File: src/rtl/add_share_arb.sv
// Round-robin arbiter that time-shares one external combinational adder among
// NREQ requesters and returns each {cout,sum} result, tagged with its ID, on one valid/ready port.
module add_share_arb #(
  parameter int NREQ = 4,
  parameter int W    = 32,
  parameter int IDW  = 2,
  parameter int CNTW = 16
) (
  input  logic              clk,
  input  logic              rst_n,
  input  logic [NREQ-1:0]   req_valid,
  output logic [NREQ-1:0]   req_ready,
  input  logic [NREQ*W-1:0] req_a,
  input  logic [NREQ*W-1:0] req_b,
  output logic [W-1:0]      add_a,
  output logic [W-1:0]      add_b,
  input  logic [W:0]        add_res,
  output logic              res_valid,
  input  logic              res_ready,
  output logic [W:0]        res_data,
  output logic [IDW-1:0]    res_id,
  output logic [CNTW-1:0]   done_cnt
);

  logic            res_valid_q, res_valid_d;
  logic [W:0]      res_data_q, res_data_d;
  logic [IDW-1:0]  res_id_q, res_id_d;
  logic [IDW-1:0]  ptr_q, ptr_d;
  logic [CNTW-1:0] done_cnt_q, done_cnt_d;

  logic            can_accept;
  logic            grant_vld;
  logic [IDW-1:0]  grant_id;
  logic            drain;
  int              idx;

  // Gating with rst_n keeps req_ready low for the whole time reset is held.
  assign can_accept = rst_n & (~res_valid_q | res_ready);
  assign drain      = res_valid_q & res_ready;

  // NOTE: every always_comb output gets a default first so no path infers a latch.
  always_comb begin
    grant_vld = 1'b0;
    grant_id  = '0;
    idx       = 0;
    if (can_accept) begin
      for (int k = 0; k < NREQ; k++) begin
        idx = int'(ptr_q) + k;
        if (idx >= NREQ) idx = idx - NREQ;
        if (!grant_vld && req_valid[idx]) begin
          grant_vld = 1'b1;
          grant_id  = IDW'(idx);
        end
      end
    end
  end

  always_comb begin
    req_ready = '0;
    add_a     = '0;
    add_b     = '0;
    if (grant_vld) begin
      req_ready[grant_id] = 1'b1;
      add_a = req_a[int'(grant_id)*W +: W];
      add_b = req_b[int'(grant_id)*W +: W];
    end
  end

  always_comb begin
    res_valid_d = res_valid_q;
    res_data_d  = res_data_q;
    res_id_d    = res_id_q;
    ptr_d       = ptr_q;
    done_cnt_d  = done_cnt_q;
    if (drain) begin
      res_valid_d = 1'b0;
      done_cnt_d  = done_cnt_q + 1'b1;
    end
    // A grant in the same cycle as a drain refills the slot: no bubble.
    if (grant_vld) begin
      res_valid_d = 1'b1;
      res_data_d  = add_res;
      res_id_d    = grant_id;
      ptr_d       = (int'(grant_id) == NREQ-1) ? '0 : IDW'(int'(grant_id) + 1);
    end
  end

  // NOTE: sequential state uses non-blocking assignments only.
  always_ff @(posedge clk or negedge rst_n) begin
    if (!rst_n) begin
      res_valid_q <= 1'b0;
      res_data_q  <= '0;
      res_id_q    <= '0;
      ptr_q       <= '0;
      done_cnt_q  <= '0;
    end else begin
      res_valid_q <= res_valid_d;
      res_data_q  <= res_data_d;
      res_id_q    <= res_id_d;
      ptr_q       <= ptr_d;
      done_cnt_q  <= done_cnt_d;
    end
  end

  assign res_valid = res_valid_q;
  assign res_data  = res_data_q;
  assign res_id    = res_id_q;
  assign done_cnt  = done_cnt_q;

endmodule

File: config.mk
export PLATFORM = asap7
export DESIGN_NAME = add_share_arb
export DESIGN_NICKNAME = d
export VERILOG_FILES = /design/src/rtl/add_share_arb.sv
export SDC_FILE = /design/constraint.sdc
export NUM_CORES = 1
export LEC_CHECK = 0
export BUFFER_PORTS_ARGS = -buffer_cell BUFx4_ASAP7_75t_R
export CAP_MARGIN = 15
export CORE_MARGIN = 1.5
export CORE_UTILIZATION = 35
export CORNER = TC
export CTS_CLUSTER_DIAMETER = 25
export DETAILED_ROUTE_END_ITERATION = 6
export PLACE_DENSITY = 0.71
export SYNTH_ARGS = -nofsm -noshare
export SYNTH_HDL_FRONTEND = slang
export SYNTH_SLANG_ARGS = --single-unit
File: constraint.sdc
# times in ps, capacitances in fF
create_clock -name clk -period 574 [get_ports clk]
set_input_delay 86.1 -clock clk [delete_from_list [all_inputs] [get_ports clk]]
set_output_delay 86.1 -clock clk [all_outputs]
set_load 3 [all_outputs]
# Yosys cells after proc, flatten, opt, wreduce, memory -nomap -nowiden
# Cells that the tools add are included.
# word_totals
register_bits	54
input_bits	296
output_inout_bits	120
wordCells	80
# op_classes
addsub	9
magnitude_cmp	10
n_eq_ne	1
shifts	2
muxes	41
bitwise_logic	4
reduce_logical	8
# op_table
operator	count
2-to-1 mux 32 bit	10
indexed part select 128 x 8 -> 32 bit	2
less-than comparator 32 x 4 -> 1 bit, second input constant	4
2-to-1 mux 1 bit	19
adder 16 x 1 -> 16 bit, second input constant	1
2-to-1 mux 2 bit	6
subtractor 3 x 3 -> 4 bit, second input constant	3
>= comparator 3 bit, second input constant	3
binary-select mux 1 bit (select 2 bit)	4
adder 2 x 2 -> 3 bit, second input constant	2
logical AND 1 bit	4
2-to-1 mux 4 bit	1
subtractor 2 x 3 -> 4 bit, second input constant	1
adder 2 x 1 -> 3 bit, second input constant	1
>= comparator 2 x 3 -> 1 bit, second input constant	1
logical NOT 1 bit	3
less-than comparator 2 x 3 -> 1 bit, second input constant	1
adder 2 x 1 -> 2 bit, second input constant	1
bitwise AND 1 bit	2
demux 1 bit (select 2 bit)	1
equality test 2 x 1 -> 1 bit, second input constant	1
>= comparator 2 x 1 -> 1 bit, second input constant	1
nonzero test 2 bit	1
NOT 1 bit	1
bitwise OR 1 bit	1

# Depth between registers and ports, before layout
# Gate-level depths: netlist (run 1).
# depth
word_depth	26
depth_mapped	7
ltp_nobuf	5

# Worst setup path after synthesis (run 1)
# No wires, ideal clock.
# synth_timing
path_type	input to output
start	input port req_valid[1]
end	output port add_a[12]
arrival_time_ps	283.5
required_time_ps	487.9
setup_slack_ps	204.4
stages	7
path_buffers	2
path_cell_list	AO21x1 > BUFx3 > BUFx2 > AND3x1 > AO21x1 > AO221x1 > AO32x1
# synth_between
elab_chain_cells	19
elab_cells_between_ends	33
classes_between	1 x shift; 26 x mux; 6 x reduce/logical
# synth_rtl
item	line_no	rtl
start, declared	11	input logic [NREQ-1:0] req_valid,
binary-select mux 1 bit (select 2 bit)	50	if (!grant_vld && req_valid[idx]) begin
2-to-1 mux 1 bit (implied by the code) (2 in a row)	50	
2-to-1 mux 1 bit	50	
2-to-1 mux 1 bit	46	if (can_accept) begin
logical NOT 1 bit	50	
logical AND 1 bit	50	
2-to-1 mux 1 bit	50	
2-to-1 mux 1 bit	46	
[... 2 more ...]	n/a	
2-to-1 mux 1 bit	50	
2-to-1 mux 1 bit	46	
logical NOT 1 bit	50	
logical AND 1 bit	50	
2-to-1 mux 2 bit	50	
2-to-1 mux 2 bit	46	
indexed part select 128 x 8 -> 32 bit	64	add_a = req_a[int'(grant_id)*W +: W];
2-to-1 mux 32 bit (*)	62	if (grant_vld) begin
end, declared	15	output logic [W-1:0] add_a,
# Mark *: on every way between the ends. The rest lies on a longest branch, timed or not. The select of a mux whose other input is x is not followed.

# Final worst setup path (run 1)
# layout_timing
start	register ptr_q[0]
end	output port add_b[6]
# layout_between
elab_chain_cells	22
elab_cells_between_ends	52
classes_between	7 x add/sub; 4 x order compare; 1 x shift; 34 x mux; 6 x reduce/logical
# layout_rtl
item	line_no	rtl
start, declared	28	logic [IDW-1:0] ptr_q, ptr_d;
start signal, assigned	100	ptr_q <= ptr_d;
subtractor 2 x 3 -> 4 bit or >= comparator 2 x 3 -> 1 bit (tied branches)	49	if (idx >= NREQ) idx = idx - NREQ;
2-to-1 mux 32 bit	49	
2-to-1 mux 32 bit	46	
binary-select mux 1 bit (select 2 bit)	50	
2-to-1 mux 1 bit (implied by the code) (2 in a row)	50	
2-to-1 mux 1 bit	50	
2-to-1 mux 1 bit	46	
logical NOT 1 bit	50	
[... 5 more ...]	n/a	
2-to-1 mux 1 bit	50	
2-to-1 mux 1 bit	46	
logical NOT 1 bit	50	
logical AND 1 bit	50	
2-to-1 mux 2 bit	50	
2-to-1 mux 2 bit	46	
indexed part select 128 x 8 -> 32 bit	65	add_b = req_b[int'(grant_id)*W +: W];
2-to-1 mux 32 bit (*)	62	
end, declared	16	output logic [W-1:0] add_b,
# Marks and branches as above.

==> qor.csv, run 1 <==
stage;metric;value;unit
synthesis;Synth Instances;940;
clock_tree;H-tree level count;2;
sta;final worst-path cycle share;0.967;
synthesis;synthesis-stage register bit count;54;
global_route;gr usage total;0.109;
job;Max-Cap Viols;0;
layout;ratio of cells with drive above 1 in the final layout;0.453;
sta;RSZ-0062 raised after global routing;no;
worst_setup_path;slowest CP cell;DFFASRHQNx1;
run_status;status;finished, final reports clean;
worst_setup_path;Critical Path Max Stage Delay;75;ps
worst_setup_path;Critical Path End Type;output pin;
worst_setup_path;Critical Path AT;469;ps
power_and_ir_drop;pwr/cell area;5910;nW/um2
power_and_ir_drop;Tot Pwr;0.874;mW
clock_tree;CTS tree;built;
hold_path;worst min path class;in2async;
floorplan;Die W;20.3;um
layout;Layout area overhead;41.1;%
synthesis;Synth Flop Type;DFFASRHQNx1;
sta;Tmin final;555;ps
drt;post-DR wirelength/cell;2.76;um
drt;Via Count;11500;
sta;Clock Skews;3.64;ps
synthesis;synth warn;1;
sta;Least-Margin Pin Slew;318;ps
place;dpl hpwl;2.92;mm
sta;Hold Slack;19.2;ps
synthesis;fraction of registers with async set or reset after synthesis;1.00;
clock_tree;TritonCTS Buffers;5;
place;pre-CTS setup slack;84.5;ps
floorplan;Die Y-Extent;20.3;um
place;area of placed instances;147;um2
sta;final hold violation count;0;
clock_tree;worst skew pair latency;59;ps
clock_tree;CTS clk-pin slew, worst paths;30;ps
synthesis;Mapped Area;105;um2
sta;slew margin rel.;0.00594;
synthesis;sequential area share after synthesis;0.195;
sta;Final setup viols;0;
floorplan;core area;294;um2
drt;antenna-violating nets left;0;
global_route;grt ovf;0;
drt;Via density;7.96;
layout;Finished Cell Area;148;um2
drt;Remaining DRCs;0;
floorplan;IO Count;416;
worst_setup_path;Worst Path Required;488;ps
global_route;largest net degree at the start of global routing;130;
sta;Max Fclk;1800;MHz
power_and_ir_drop;leak pwr;123;nW
layout;Antenna Cells;0;
sta;Final Max Slew Viols;0;
place;Final Wtd Congestion;0.589;
worst_setup_path;Worst setup SP type;register;
synthesis;Synth cell types;27;
drt;DR iter-0 viols;503;
floorplan;Die Area;412;um2
place;IO Port Bufs;415;
global_route;vias in the first global route;10200;
floorplan;Starting Density;0.357;
power_and_ir_drop;VDD IR-drop max;2.44;mV
worst_setup_path;critical path type;reg2out;
drt;DR pass1 iterations;5;
drt;WL final;3.99;mm
global_route;first-pass GRT wire length;5.77;mm
sta;setup TNS;0;ps
clock_tree;CTS max path bufs;2;
clock_tree;clock root buffer;BUFx4;
clock_tree;CTS sink cnt;54;
floorplan;Rows;63;
synthesis;Syn Area/Cell;0.112;um2
sta;final setup margin;18.7;ps
worst_setup_path;CP Cell Sequence;AO21x2, BUFx10, AND3x1, AO21x1, AO221x1, AO32x1, BUFx4;
layout;Final #Nets;1614;
worst_setup_path;critical path peak fanout;113;
layout make-up:
| cell class | count | area, um2 |
|---|---|---|
| clock buffer | 6 | 0.714 |
| clock inverter | 2 | 0.190 |
| fill | 1583 | 146 |
| inverter | 58 | 2.54 |
| multi-input combinational | 710 | 73.1 |
| sequential | 54 | 20.5 |
| tap | 126 | 3.67 |
| tie | 54 | 2.36 |
| timing repair buffer | 435 | 44.9 |
registers in the layout, indices dropped and copies added (netlist names):
name and cells:
res_id 2, res_valid 1, res_data 33, done_cnt 16, ptr_q 2
where the power goes:
group / leakage, nW / total [mW] / switching (mW) / internal [mW]
clock network: 1.13 / 0.0625 / 0.0373 / 0.0252
registers: 9.46 / 0.146 / 0.0183 / 0.127
logic: 113 / 0.666 / 0.326 / 0.340
critical path: cells and delay by family, from the launching register on:
kind                   cells  cell delay [ps]
AO/OA/AOI/OAI              4              142
flip-flops                 1               75
buffers and inverters      2               74
AND/OR/NAND/NOR            1               48
cell families after synthesis:
kind of cell           count (synthesis)  share of synthesized area
flip-flops                            54                      0.195
other                                  1                   0.000417
buffers and inverters                175                      0.107
AO/OA/AOI/OAI                        373                      0.405
AND/OR/NAND/NOR                      325                      0.273
XOR/XNOR                              12                     0.0189
layout by cell type (no fill, tap or decap), types with 9 or more instances in the layout:
master / n
INVx1: 58
DFFASRHQNx1: 54
BUFx3: 9
AO221x1: 128
BUFx4: 420
AND3x1: 162
AO32x1: 65
AND2x2: 136
AO21x1: 167
BUFx6f: 9
TIEHIx1: 54
repair_timing:
action                                  CTS  global route
gates resized for setup                   0             0
endpoints found under the setup margin    0            16
setup buffers                             0             2
hold buffers                              0             0
hold endpoints to repair                  0             0
synth_stat cells (2+ instances only):
cell type | n | area (um2)
OA211x2 | 2 | 0.233
BUFx2 | 112 | 8.16
OA21x2 | 2 | 0.204
OR3x1 | 6 | 0.525
OAI21x1 | 5 | 0.583
INVx1 | 58 | 2.54
AO32x1 | 65 | 7.58
XNOR2x2 | 8 | 1.28
OR2x2 | 4 | 0.350
OR4x1 | 5 | 0.510
XNOR2x1 | 4 | 0.700
AO221x1 | 128 | 18.7
AND2x2 | 136 | 11.9
AO21x1 | 168 | 14.7
DFFASRHQNx1 | 54 | 20.5
BUFx3 | 3 | 0.262
NOR2x1 | 6 | 0.525
NAND2x1 | 4 | 0.350
AND3x1 | 162 | 14.2
path summary, 6_finish.rpt:
path                                  startpoint                        to  slack, ps  depth (start not counted)
min                                        rst_n      ptr_q[1]$_DFFE_PN0P_         19                          1
max reg2reg                 ptr_q[0]$_DFFE_PN0P_      ptr_q[0]$_DFFE_PN0P_        190                          7
max                         ptr_q[0]$_DFFE_PN0P_                  add_b[6]         19                          7
min in group clk           res_id[1]$_DFFE_PN0P_     res_id[1]$_DFFE_PN0P_         56                          1
min reg2reg                res_id[1]$_DFFE_PN0P_     res_id[1]$_DFFE_PN0P_         56                          1
max in group asynchronous                  rst_n  res_data[23]$_DFFE_PN0P_        460                          2
layer usage:
| metal | vias to the layer above | routed length, um | global-route usage |
|---|---|---|---|
| M5 | 0 | 480 | 0.0762 |
| M4 | 280 | 624 | 0.0676 |
| M7 | - | 0 | 0 |
| M6 | 0 | 0 | 0 |
| M1 | 4286 | - | - |
| M3 | 961 | 1630 | 0.182 |
| M2 | 5975 | 1250 | 0.219 |
stage by stage:
step           cells   util
2_1_floorplan    993      -
3_3_place_gp    1435  0.500
3_5_place_dp    1435  0.500
4_1_cts         1443  0.503
5_1_grt         1445  0.503
6_report        1445  0.503
No activity file was read; power rests on OpenSTA's default activity.
==> inputs of run 2 (changes only) <==
--- a/config.mk
+++ b/config.mk
@@ -7,6 +7,7 @@
 export LEC_CHECK = 0
 export BUFFER_PORTS_ARGS = -buffer_cell BUFx4_ASAP7_75t_R
 export CAP_MARGIN = 15
+export CORE_ASPECT_RATIO = 2
 export CORE_MARGIN = 1.5
 export CORE_UTILIZATION = 35
 export CORNER = TC
==> qor.csv, run 2 (synthesized netlist as in run 1, its figures left out) <==
stage;metric;value;unit
layout;Final #Nets;1615;
layout;most frequent cells in the layout;415 x BUFx4, 167 x AO21x1, 162 x AND3x1, 136 x AND2x2, 128 x AO221x1;
clock_tree;# resized after CTS;0;
sta;Least-Margin Pin Slew;208;ps
sta;final hold violation count;0;
run_status;status;finished, final reports clean;
worst_setup_path;critical path peak fanout;129;
clock_tree;H-tree level count;2;
clock_tree;CTS sink cnt;54;
layout;commonest non-fill, non-tap cell in the layout;BUFx4;
hold_path;worst min path class;in2async;
global_route;largest net degree at the start of global routing;131;
floorplan;Die W;15.2;um
global_route;first-pass GRT wire length;6.00;mm
layout;max reg flops;33;
sta;RSZ-0062 raised after global routing;no;
layout;sequential cell area;20.5;um2
layout;multi-input logic area;73.1;um2
worst_setup_path;Reg2Reg Depth;5;
sta;setup TNS;0;ps
worst_setup_path;Critical Path AT;437;ps
place;Final Wtd Congestion;0.599;
floorplan;Rows;90;
layout;Antenna Cells;0;
sta;Tmin final;523;ps
power_and_ir_drop;leak pwr;124;nW
clock_tree;clock root buffer;BUFx8;
job;Max-Cap Viols;0;
global_route;grt ovf;0;
sta;Clock Skews;3.57;ps
sta;final worst-path cycle share;0.911;
worst_setup_path;Critical Path End Type;output pin;
drt;Via Count;11700;
floorplan;Die Area;419;um2
worst_setup_path;critical path type;reg2out;
worst_setup_path;Worst Path Required;488;ps
layout;Layout area overhead;42.8;%
clock_tree;worst skew pair latency;51;ps
place;IO Port Bufs;415;
floorplan;Die Y-Extent;27.5;um
clock_tree;hold buffers post-CTS;0;
global_route;vias in the first global route;10300;
drt;M3 Wirelength;1.80;mm
power_and_ir_drop;VDD IR-drop max;2.94;mV
sta;Final Max Slew Viols;0;
drt;post-DR wirelength/cell;2.75;um
floorplan;core area;297;um2
floorplan;Starting Density;0.353;
clock_tree;setup bufs post-CTS;0;
power_and_ir_drop;Tot Pwr;0.882;mW
global_route;gr usage total;0.112;
drt;DR iter-0 viols;542;
place;dpl hpwl;3.04;mm
clock_tree;CTS clk-pin slew, worst paths;20;ps
clock_tree;TritonCTS Buffers;5;
sta;slew margin rel.;0.351;
worst_setup_path;Worst setup SP type;register;
clock_tree;CTS tree;built;
floorplan;IO Count;416;
sta;Max Fclk;1910;MHz
clock_tree;CTS max path bufs;2;
power_and_ir_drop;pwr/cell area;5890;nW/um2
worst_setup_path;reg2reg start;res_valid$_DFFE_PN0P_;
worst_setup_path;RR Endpoint;ptr_q[1]$_DFFE_PN0P_;
layout;fillers;1579;
sta;Final setup viols;0;
drt;Via density;7.80;
drt;antenna-violating nets left;0;
drt;WL final;4.12;mm
drt;wl on M2;1.28;mm
layout;ratio of cells with drive above 1 in the final layout;0.453;
worst_setup_path;R2R Setup Slk;244;ps
drt;Remaining DRCs;0;
drt;DR WL M4;754;um
drt;DR pass1 iterations;4;
## run 2: cell types whose count changed in the layout (fill, tap and decap cells not counted), sizes merged
cell | previous run | this run
INV | 60 | 59
BUF | 441 | 442
## run 2: stage by stage
| stage | instances | util | setup WS, ps | hold WS, ps | instance area, um2 |
|---|---|---|---|---|---|
| after detailed placement | 1492 | 0.501 | 106 | 57.1 | 149 |
| after CTS | 1499 | 0.505 | 72.7 | 27.7 | 150 |
| after global placement | 1492 | 0.501 | 103 | 56.8 | 149 |
| after floorplan | 993 | - | 204 | 55.0 | 107 |
| after global routing | 1499 | 0.505 | 41.2 | 26.1 | 150 |
| final | 1499 | 0.505 | 51.0 | 28.0 | 150 |
## run 2: layout make-up
type,count,share of cell area
clock buffer,6,0.00701
clock inverter,1,0.000487
inverter,58,0.0170
multi-input combinational,710,0.488
sequential,54,0.137
tap,180,0.0351
tie,54,0.0158
timing repair buffer,436,0.300
## run 2: where the power goes
part | switching, mW | internal (mW) | leakage, nW
sequential | 0.0189 | 0.128 | 9.46
combinational | 0.329 | 0.335 | 113
clock | 0.0345 | 0.0364 | 1.51
## run 2: worst max path at each step
stage	slack, ps	endpoint	startpoint	cells past startpoint
after CTS	73	add_a[28]	ptr_q[0]$_DFFE_PN0P_	7
after global placement	103	add_a[17]	res_ready	7
after floorplan	204	add_a[12]	req_valid[1]	7
after detailed placement	106	add_a[1]	res_ready	7
after global routing	41	add_a[3]	ptr_q[0]$_DFFE_PN0P_	7
final	51	add_a[7]	ptr_q[0]$_DFFE_PN0P_	7
## run 2: critical path, cell delays in order, from the launching register on
cell and delay (ps):
DFFASRHQNx1 86, AO21x2 42, BUFx6f 53, AND3x1 45, AO21x1 22, AO221x1 32, AO32x1 33, BUFx4 31
## run 2: metal layers
| metal | vias to the layer above | share of wire | GRT usage |
|---|---|---|---|
| M3 | 1050 | 0.44 | 0.203 |
| M1 | 4283 | - | - |
| M6 | 0 | 0.00073 | 0 |
| M7 | - | 0 | 0 |
| M5 | 4 | 0.068 | 0.0488 |
| M2 | 6144 | 0.31 | 0.226 |
| M4 | 208 | 0.18 | 0.0790 |
